File: src/rtl/occupancy_controller.sv
// Room occupancy counter with full/empty locks, near-full warning and sticky error flags.
// Define OCC_LIGHT_HOLD_EN to keep the light on for HOLD_CYCLES after the room empties.
module occupancy_controller #(
  parameter int unsigned CAPACITY    = 4,
  parameter int unsigned CNT_W       = 3,
  parameter int unsigned WARN_LEVEL  = 3,
  parameter int unsigned HOLD_CYCLES = 8
) (
  input  logic             clock,
  input  logic             reset,
  input  logic             entered,
  input  logic             exited,
  output logic [CNT_W-1:0] count,
  output logic             entryLock,
  output logic             exitLock,
  output logic             lightOn,
  output logic             nearFull,
  output logic             ovfErr,
  output logic             unfErr
);

  localparam logic [CNT_W-1:0] CapVal  = CNT_W'(CAPACITY);
  localparam logic [CNT_W-1:0] WarnVal = CNT_W'(WARN_LEVEL);
  localparam logic [CNT_W-1:0] OneVal  = CNT_W'(1);

  localparam bit ParamsOk = (CAPACITY >= 1) && (CAPACITY <= 255) &&
                            ((1 << CNT_W) > CAPACITY) &&
                            (WARN_LEVEL >= 1) && (WARN_LEVEL <= CAPACITY) &&
                            (HOLD_CYCLES >= 1) && (HOLD_CYCLES <= 255);

  if (!ParamsOk) begin : g_illegal_params
  end

  logic [CNT_W-1:0] count_q, count_d;
  logic             ovf_q, ovf_d;
  logic             unf_q, unf_d;
  logic             inc_req, dec_req;
  logic             is_full, is_empty;

  assign inc_req  = entered & ~exited;
  assign dec_req  = exited & ~entered;
  assign is_full  = (count_q == CapVal);
  assign is_empty = (count_q == '0);

  // Simultaneous entry and exit cancel out and never raise an error.
  always_comb begin
    count_d = count_q;
    ovf_d   = ovf_q;
    unf_d   = unf_q;
    if (inc_req) begin
      if (is_full) ovf_d = 1'b1;
      else         count_d = count_q + OneVal;
    end else if (dec_req) begin
      if (is_empty) unf_d = 1'b1;
      else          count_d = count_q - OneVal;
    end
  end

  always_ff @(posedge clock) begin
    if (reset) begin
      count_q <= '0;
      ovf_q   <= 1'b0;
      unf_q   <= 1'b0;
    end else begin
      count_q <= count_d;
      ovf_q   <= ovf_d;
      unf_q   <= unf_d;
    end
  end

  assign count     = count_q;
  assign entryLock = is_full;
  assign exitLock  = is_empty;
  assign nearFull  = (count_q >= WarnVal);
  assign ovfErr    = ovf_q;
  assign unfErr    = unf_q;

`ifdef OCC_LIGHT_HOLD_EN
  logic [7:0] timer_q, timer_d;

  // Timer starts when the last person leaves; a new entry cancels it.
  always_comb begin
    timer_d = timer_q;
    if (inc_req) begin
      timer_d = '0;
    end else if (dec_req && (count_q == OneVal)) begin
      timer_d = 8'(HOLD_CYCLES);
    end else if (timer_q != '0) begin
      timer_d = timer_q - 8'd1;
    end
  end

  always_ff @(posedge clock) begin
    if (reset) timer_q <= '0;
    else       timer_q <= timer_d;
  end

  assign lightOn = ~is_empty | (timer_q != '0);
`else
  assign lightOn = ~is_empty;
`endif

endmodule

File: config.mk
export PLATFORM = asap7
export DESIGN_NAME = occupancy_controller
export DESIGN_NICKNAME = d
export VERILOG_FILES = /design/src/rtl/occupancy_controller.sv
export SDC_FILE = /design/constraint.sdc
export NUM_CORES = 1
export LEC_CHECK = 0
export ABC_AREA = 1
export BUFFER_PORTS_ARGS = -buffer_cell BUFx3_ASAP7_75t_R
export CORE_AREA = 3 3 7.1 7.3
export CORNER = BC
export DETAILED_ROUTE_END_ITERATION = 6
export DIE_AREA = 0 0 10.1 10.3
export MAX_ROUTING_LAYER = M5
export PLACE_DENSITY = 0.55
export SLEW_MARGIN = 10
export SYNTH_ARGS = -nofsm -noshare
export SYNTH_HDL_FRONTEND = slang
export SYNTH_SLANG_ARGS = --single-unit
export TNS_END_PERCENT = 20
File: constraint.sdc
# times in ps, capacitances in fF
create_clock -name clock -period 145 [get_ports clock]
set_input_delay 7.25 -clock clock [delete_from_list [all_inputs] [get_ports clock]]
set_output_delay 7.25 -clock clock [all_outputs]
set_load 1 [all_outputs]
==> results of run 1 <==
-- flip-flops by register name (all words and copies together) (netlist names) --
register,cells
count,3
ovfErr,1
unfErr,1
-- worst max-delay path by stage --
stage / from / end / slack (ps)
final: count[0] / entryLock / 6
after global routing: count[1] / entryLock / 0.7
after CTS: count[1] / nearFull / 4
after detailed placement: count[0] / count[2] / 0.4
after global placement: count[0] / count[2] / 0.6
after floorplan: count[0] / count[2] / 0.06
-- layout by cell type (no fill, tap or decap) --
master    instances
NAND2x1           1
AO21x1            3
NOR2x2            3
DFFHQNx2          1
AOI211x1          1
AND2x2            2
DFFHQNx1          4
INVx2             2
OAI21x1           4
XOR2x2            3
INVx1             6
BUFx2             5
BUFx3            17
NOR2x1            5
INVx4             1
AND2x4            1
NAND2x2           3
-- layer usage --
| metal | up-vias | part of all wire (%) |
|---|---|---|
| M4 | 6 | 18 |
| M7 | - | 0 |
| M5 | 0 | 0.98 |
| M6 | 0 | 0 |
| M3 | 16 | 45 |
| M1 | 163 | - |
| M2 | 172 | 34 |
-- power groups by stage --
stage          Sequential (mW)  Clock, mW  Combinational, mW
6_report                0.0733     0.0571              0.135
5_1_grt                 0.0735     0.0612              0.143
4_1_cts                 0.0734     0.0576              0.138
3_5_place_dp            0.0759          0              0.132
3_3_place_gp            0.0760          0              0.132
2_1_floorplan           0.0749          0             0.0878
-- metrics by stage --
step,hold WS (ps),worst slack (ps)
CTS,0.848,4.08
detailed placement,17.7,0.408
floorplan,2.51,0.0629
global placement,17.4,0.632
global route,0.799,0.659
finish,1.44,5.68
-- cells by family (layout without fill, tap and decap cells) --
group | count (synthesis) | count (layout) | share of synthesized area [%]
simple gates | 15 | 15 | 32.6
compound gates | 8 | 8 | 17.7
buf+inv | 10 | 31 | 11.7
xor+xnor | 3 | 3 | 9.43
flops | 5 | 5 | 28.6
-- timing repair --
item,4_1_cts,5_1_grt
endpoints found under the setup margin,1,1
setup buffers,1,0
hold buffers,1,0
resized for setup,0,1
endpoints found under the hold margin,2,0
-- cell type report --
cell class,count,area [um2],area share (%)
sequential,5,1.47,18.9
clock buffer,4,0.292,3.75
timing repair buffer,18,1.56,20.1
inverter,9,0.467,6.00
multi-input combinational,26,3.11,40.0
tap,30,0.875,11.3
-- tightest hold or removal path: cells and delay by family --
kind	cells	cell delay [ps]
AO/OA/AOI/OAI	1	7
buffers and inverters	2	23
==> run metrics, run 1 <==
die extent in x=10.1 um; Layout area overhead=52.3%; share of the synthesized area in the top cell type=28.6%; # setup viols final=0; slowest cell delay on critical path=47 ps; yosys synthesis warning count=1; routed wire length=102 um; Hold Path Class=input port to flip-flop; Iter 0 DRT Violations=1; TritonCTS buffer count=3; prevailing post-synth register cell=DFFHQNx1; Max Freq=7180 MHz; Max clock buf depth=2; Buf/Inv on CP=2; die area=104 um2; vias in the first global route=362; crit-path max FO=4; hold path cells=3; r2r endpoint=count[2]; Synth Register Bits=5; placed cell area=7.30 um2; Fin Clk Skew=0.708 ps; diodes inserted=0; cell mode on critical path=BUFx3; outcome=finished, final reports clean; combinational fraction of design power=50.9%; M3 Routed Length=46 um; clock share of power=21.5%; Total GRT Usage=1.75%; Critical Path RT=138 ps; reg2reg start=count[0]; detailed-route via count=357; post-route ant nets=0; NumNets Final=67; R2R depth=7; Mapped Cells=41; max-slew violations=0; CP startpoint kind=flip-flop; Final Hold Fails=0; Fin Setup TNS=0 ps; period utilization=96.1%; Worst-Margin Slew=37.3 ps; final cell count without fillers=92; CTS tree=done; synth unique cells=15; TritonRoute pass-1 iters=2; most frequent cell after synthesis=INVx1; M3 usage=2.47%; GRT M2 Usage=2.11%; final non-filler cell area=7.77 um2; Peak supply drop=0.00569 V; pin count of the biggest net entering global routing=6; Net Sw Frac=34.0%; unrepaired setup endpoints after global routing=false; post-DP HPWL=94.1 um; Leakage=4.98 nW; Critical Path End Type=output port; Mapped Area=5.10 um2; H-tree levels=1; Skew-Pair Late Insertion Delay=26 ps; GR Overflow Total=0; DRC violations left=0; Int Pwr=0.175 mW; WP data arrival=132 ps; CP max stage cell=DFFHQNx2; Worst path depth=4; Synth Net Count=45; Synth top cells by count=7 x INVx1, 5 x DFFHQNx1, 5 x NOR2x1, 4 x OAI21x1; Seq pwr share=27.6%; max cap viols=0; GRT busiest layer=M3; worst-path cell chain=NAND2x2 > BUFx3 > NOR2x1 > BUFx3; Clk Tree Root Cell=BUFx2; wire per inst=1.11 um; largest cells by area after synthesis=DFFHQNx1 29%, XOR2x2 9.4%, OAI21x1 9.1%; M2 WL=35 um; Slew HR=88.3%; Final Util=47.4%; placed cells=86; M4 Resource Use GR=2.04%; Std-Cell Core Area=16.4 um2; Total Power=0.266 mW; number of clock sinks=5; M4 WL=18 um; clk slew on worst S/H paths=9 ps; time the worst path needs with I/O delays and setup=139 ps; Syn Area/Cell=0.124 um2; leading area contributor after synthesis=DFFHQNx1; initial core utilization=31.1%; async set-reset flop share out of synthesis=0%; hold path start=reset; Seq/Total Area, Yosys=28.6%; row count=15; WS Path Type=flip-flop to output port; R2R setup slack=9 ps; critical path's top delay family=flip-flops; Hold Path End=count[1]; die extent in y=10.3 um; num ports=13; Port Buffers=12; GP Congestion=0.497; first-pass GRT wire length=168 um; vias per cell=3.88; Fillers=101; layout cell share with drive strength beyond 1=61.3%; net switching power figure=0.0904 mW; Power Dens Cells=34200 nW/um2
Power figures use the tool's default switching activity.
==> run 2: changes to the inputs <==
Settings changed: ABC_AREA 1 to default, PLACE_DENSITY 0.55 to 0.53.
==> run 2 against run 1 <==
Sequential power shrank 20%. Power shrank 45%. Cell area shrank 9.2%. Synthesized cell count shrank 7.3%. Die area is the same. Clock skew grew 0.27 ps. Clock power grew 2%. Utilization shrank 4.4 points. Global-route usage grew 0.12 points. Routed wire length grew 15%. Sequential cell count is the same.
==> run metrics, run 2 <==
placed cell area=6.60 um2 (-9.6%); TritonRoute pass-1 iters=2 (unchanged); Layout area overhead=50.8%; Critical Path RT=138 ps (about the same); share of the synthesized area in the top cell type=31.2% (+2.6 points); number of flip-flops in the largest register=3 (unchanged); Critical Path End Type=output port; prevailing post-synth register cell=DFFHQNx1; layout cell share with drive strength beyond 1=55.4% (-5.9 points); CP startpoint kind=flip-flop; GP Congestion=0.487 (-2.2%); combinational fraction of design power=20.7% (-30 points); Synth Register Bits=5 (unchanged); max cap viols=0 (unchanged); Port Buffers=12 (unchanged); Fillers=92 (-8.9%); NumNets Final=61 (-9.0%); Total Power=0.147 mW (-45%); reg2reg start=count[0]; H-tree levels=1 (unchanged); GRT M2 Usage=2.38% (+0.27 points); Clk Tree Root Cell=BUFx2; num ports=13 (unchanged); wire per inst=1.36 um (+23%); Skew-Pair Late Insertion Delay=26 ps (about the same); Synth top cells by count=7 x INVx1, 5 x DFFHQNx1, 4 x AND3x1, 3 x OA21x2, 3 x OR3x1; WP data arrival=131 ps (about the same); unrepaired setup endpoints after global routing=false; net switching power figure=0.0379 mW (-58%); Critical path origin=count[0]; detailed-route via count=363 (+1.7%); Hold Path Class=input port to flip-flop; clk slew on worst S/H paths=9 ps (about the same); hold path start=reset; synth unique cells=19 (+4); routed wire length=117 um (+15%); Slew HR=84.8% (-3.5 points); async set-reset flop share out of synthesis=0% (unchanged); row count=15 (unchanged); Max clock buf depth=2 (unchanged); Int Pwr=0.109 mW (-38%); post-DP HPWL=101 um (+7.2%); Seq/Total Area, Yosys=31.2% (+2.6 points); die extent in x=10.1 um (unchanged); post-route ant nets=0 (unchanged); pin count of the biggest net entering global routing=8 (+2); M4 Resource Use GR=1.10% (-0.94 points); Std-Cell Core Area=16.4 um2 (unchanged); time the worst path needs with I/O delays and setup=138 ps (-0.826 ps); Post-CTS Setup Bufs=0 (-1); diodes inserted=0 (unchanged); hold slack=9.98 ps (+8.54 ps); first-pass GRT wire length=176 um (+4.8%); Iter 0 DRT Violations=12 (+11); outcome=finished, final reports clean; Fin Setup TNS=0 ps (unchanged); period utilization=95.5% (-0.57 points); # setup viols final=0 (unchanged); Worst-Margin Slew=48.6 ps (+11.2 ps); clock share of power=39.6% (+18 points); number of clock sinks=5 (unchanged); CTS tree=done; crit-path max FO=7 (+3); WS Path Type=flip-flop to output port; GRT busiest layer=M3; Fin Clk Skew=0.975 ps (+0.266 ps); Peak supply drop=0.00521 V (-8.4%); Final Hold Fails=0 (unchanged); max-slew violations=0 (unchanged); final non-filler cell area=7.06 um2 (-9.2%); Max Freq=7220 MHz (+0.60%); vias per cell=4.22 (+8.8%); vias in the first global route=350 (-3.3%); Seq pwr share=39.7% (+12 points); Synth Net Count=42 (-6.7%); yosys synthesis warning count=1 (unchanged); M3 usage=2.44% (-0.028 points); Mapped Area=4.68 um2 (-8.3%); GR Overflow Total=0 (unchanged); DRC violations left=0 (unchanged); Power Dens Cells=20900 nW/um2 (-39%); Syn Area/Cell=0.123 um2 (-1.0%); most frequent cell after synthesis=INVx1; leading area contributor after synthesis=DFFHQNx1; TritonCTS buffer count=3 (unchanged); Mapped Cells=38 (-7.3%); most frequent cells in the layout=12 x BUFx3, 7 x INVx1, 6 x BUFx2; Total GRT Usage=1.87% (+0.12 points); largest cells by area after synthesis=DFFHQNx1 31%, AND3x4 8.7%, AND3x1 7.5%; most common cell after layout, fill and taps aside=BUFx3; die area=104 um2 (unchanged); Leakage=4.81 nW (-3.3%); initial core utilization=28.5% (-2.6 points); Net Sw Frac=25.7% (-8.3 points); die extent in y=10.3 um (unchanged)
## run 2: final timing paths
path,endpoint,slack [ps],cells past startpoint
worst max-delay path,lightOn,7,3
worst min-delay path,count[1],10,4
worst max register to register,count[1],14,4
worst min register to register,ovfErr,47,2
## run 2: power by group through the flow
| stage | clock network, mW | registers (mW) | logic, mW |
|---|---|---|---|
| floorplan | 0 | 0.0594 | 0.0173 |
| global placement | 0 | 0.0596 | 0.0300 |
| detailed placement | 0 | 0.0597 | 0.0299 |
| CTS | 0.0591 | 0.0584 | 0.0311 |
| global route | 0.0614 | 0.0586 | 0.0320 |
| finish | 0.0584 | 0.0585 | 0.0305 |
## run 2: worst max-delay path: stages, from the launching register on
cell	delay, ps
DFFHQNx1	54
AND3x4	32
INVx1	6
BUFx3	12
## run 2: final cells by class
type	count	area, um2	area share [%]
clock buffer	4	0.292	4.13
inverter	9	0.510	7.23
sequential	5	1.47	20.9
timing repair buffer	15	1.34	19.0
multi-input combinational	23	2.57	36.4
tap	30	0.875	12.4
## run 2: kinds of logic (layout without fill, tap and decap cells)
group	after synthesis	in the layout	share of synthesized area, %
and+or+nand+nor	13	13	30.2
DFF	5	5	31.2
buffers and inverters	10	28	14.0
xor gates and xnor gates	2	2	6.85
AOI/OAI and AO/OA	8	8	17.8
## run 2: through the flow
step           utilization (%)  instances  worst slack, ps
6_report                  43.0         86             6.51
5_1_grt                   43.0         86             3.80
4_1_cts                   42.9         86             2.43
3_5_place_dp              40.3         80             9.40
3_3_place_gp              40.3         80             11.1
2_1_floorplan                -         38             13.4
## run 2: repair_timing
action / in CTS / in global routing
setup endpoints to repair: 0 / 1
hold buffers: 2 / 0
gates resized for setup: 0 / 1
endpoints found under the hold margin: 1 / 0
## run 2: routing by layer
layer	vias to the layer above	wire length [um]	part of all wire, %
M1	161	-	-
M2	178	40	34
M3	17	50	43
M4	7	16	14
M5	0	9	7.7
M6	0	0	0
M7	-	0	0
==> run 3: changes to the inputs <==
Settings changed: ABC_AREA from default to 1, PLACE_DENSITY 0.53 to 0.55, RECOVER_POWER from default to 50.
==> run 3 against run 2 <==
Via count is 1.7% lower. First-iteration DRC count is 92% lower. Non-clock buffer count increased by 3. Cell count increased by 7.0%. Die area did not move. Critical endpoint is now entryLock. Hold slack lost 8.5 ps. Utilization grew 4.1 points. Global-route usage is 0.12 points lower. Largest power group is now combinational cells.
==> run metrics, run 3 (same netlist as run 1, synthesis figures left out) <==
num ports=13 (unchanged); M3 Routed Length=46 um (-8.0%); final cell count without fillers=92 (+7.0%); routed wire length=102 um (-13%); slowest cell delay on critical path=47 ps (-7 ps); GP Congestion=0.497 (+2.2%); DRC violations left=0 (unchanged); worst-path cell chain=NAND2x2 > BUFx3 > NOR2x1 > BUFx3; Layout area overhead=51.4%; Peak supply drop=0.00563 V (+7.9%); Clk Tree Root Cell=BUFx2; clk slew on worst S/H paths=9 ps (about the same); Buf/Inv on CP=2 (unchanged); NumNets Final=67 (+9.8%); Worst-Margin Slew=37.3 ps (-11.2 ps); hold path cells=3 (-1); GR Overflow Total=0 (unchanged); die extent in x=10.1 um (unchanged); Fillers=104 (+13%); max-slew violations=0 (unchanged); Final Util=47.1% (+4.1 points); M4 WL=18 um (+13%); most common cell after layout, fill and taps aside=BUFx3; H-tree levels=1 (unchanged); Total Power=0.264 mW (+79%); period utilization=96.1% (+0.56 points); die extent in y=10.3 um (unchanged); CP max stage cell=DFFHQNx2; diodes inserted=0 (unchanged); detailed-route via count=357 (-1.7%); Std-Cell Core Area=16.4 um2 (unchanged); Iter 0 DRT Violations=1 (-11); placed cells=86 (+7.5%); TritonRoute pass-1 iters=2 (unchanged); WP data arrival=132 ps (about the same); unrepaired setup endpoints after global routing=false; row count=15 (unchanged); critical path's top delay family=flip-flops; # setup viols final=0 (unchanged); Fin Setup TNS=0 ps (unchanged); layout cell share with drive strength beyond 1=61.3% (+5.9 points); number of clock sinks=5 (unchanged); TritonCTS buffer count=3 (unchanged); Total GRT Usage=1.75% (-0.12 points); CP startpoint kind=flip-flop; Max Freq=7180 MHz (-0.58%); most frequent cells in the layout=14 x BUFx3, 8 x BUFx2, 6 x INVx1; Critical Path End Type=output port; wire per inst=1.11 um (-19%); die area=104 um2 (unchanged); R2R depth=7 (+3); reg2reg start=count[0]; cell mode on critical path=BUFx3; Power Dens Cells=34200 nW/um2 (+64%); hold path start=reset; crit-path max FO=4 (-3); hold slack=1.44 ps (-8.54 ps); time the worst path needs with I/O delays and setup=139 ps (+0.807 ps); Port Buffers=12 (unchanged); Fin Clk Skew=0.708 ps (-0.266 ps); pin count of the biggest net entering global routing=6 (-2); vias per cell=3.88 (-8.1%); post-DP HPWL=94.1 um (-6.7%); placed cell area=7.30 um2 (+11%); max cap viols=0 (unchanged); CTS tree=done; Hold Path Class=input port to flip-flop; Slew HR=88.3% (+3.5 points); fin worst setup slack=5.70 ps (-0.807 ps); number of flip-flops in the largest register=3 (unchanged); Leakage=4.89 nW (+1.6%); M2 WL=36 um (-10%); Max clock buf depth=2 (unchanged); initial core utilization=31.1% (+2.6 points); vias in the first global route=362 (+3.4%); r2r endpoint=count[2]; first-pass GRT wire length=168 um (-4.5%); Hold Path End=count[1]; final non-filler cell area=7.73 um2 (+9.5%); Final Hold Fails=0 (unchanged); Skew-Pair Late Insertion Delay=26 ps (about the same); dpl ws=0.408 ps (-8.99 ps); R2R setup slack=9 ps (-5 ps); outcome=finished, final reports clean; WS Path Type=flip-flop to output port; Critical Path RT=138 ps (about the same); post-route ant nets=0 (unchanged)
-- run 3: cell type report --
| class | instances | area [um2] | area share (%) |
|---|---|---|---|
| clock buffers | 4 | 0.292 | 3.77 |
| inverters | 9 | 0.467 | 6.04 |
| multi-input cells | 26 | 3.11 | 40.2 |
| flip-flops and latches | 5 | 1.47 | 19.1 |
| well taps | 30 | 0.875 | 11.3 |
| repair buffers | 18 | 1.52 | 19.6 |
-- run 3: timing repair --
item / in CTS / in global routing
hold endpoints to repair: 2 / 0
gates cloned: 0 / 0
setup buffers: 1 / 0
hold buffers: 1 / 0
pin swaps: 0 / 0
gates resized for setup: 0 / 1
setup endpoints to repair: 1 / 1
-- run 3: tightest hold or removal path: stages --
cell,delay (ps)
BUFx2,10
BUFx3,13
AOI211x1,7
-- run 3: power by group --
part           switching, mW  internal [mW]  total [mW]
clock                 0.0210         0.0361      0.0571
combinational         0.0607         0.0733       0.134
sequential           0.00853         0.0648      0.0733
total                 0.0902          0.174       0.264
-- run 3: worst max-delay path by stage --
stage / startpoint / endpoint / cells past startpoint
after global routing: count[1] / entryLock / 4
after global placement: count[0] / count[2] / 6
after floorplan: count[0] / count[2] / 6
after CTS: count[1] / nearFull / 4
final: count[0] / entryLock / 4
after detailed placement: count[0] / count[2] / 6
-- run 3: per-layer routing --
metal | vias to the layer above | GRT usage [%] | part of all wire, %
M1 | 163 | - | -
M2 | 172 | 2.11 | 35
M3 | 16 | 2.47 | 45
M4 | 6 | 2.04 | 18
M5 | 0 | 0.114 | 0.98
M6 | 0 | - | 0
M7 | - | - | 0
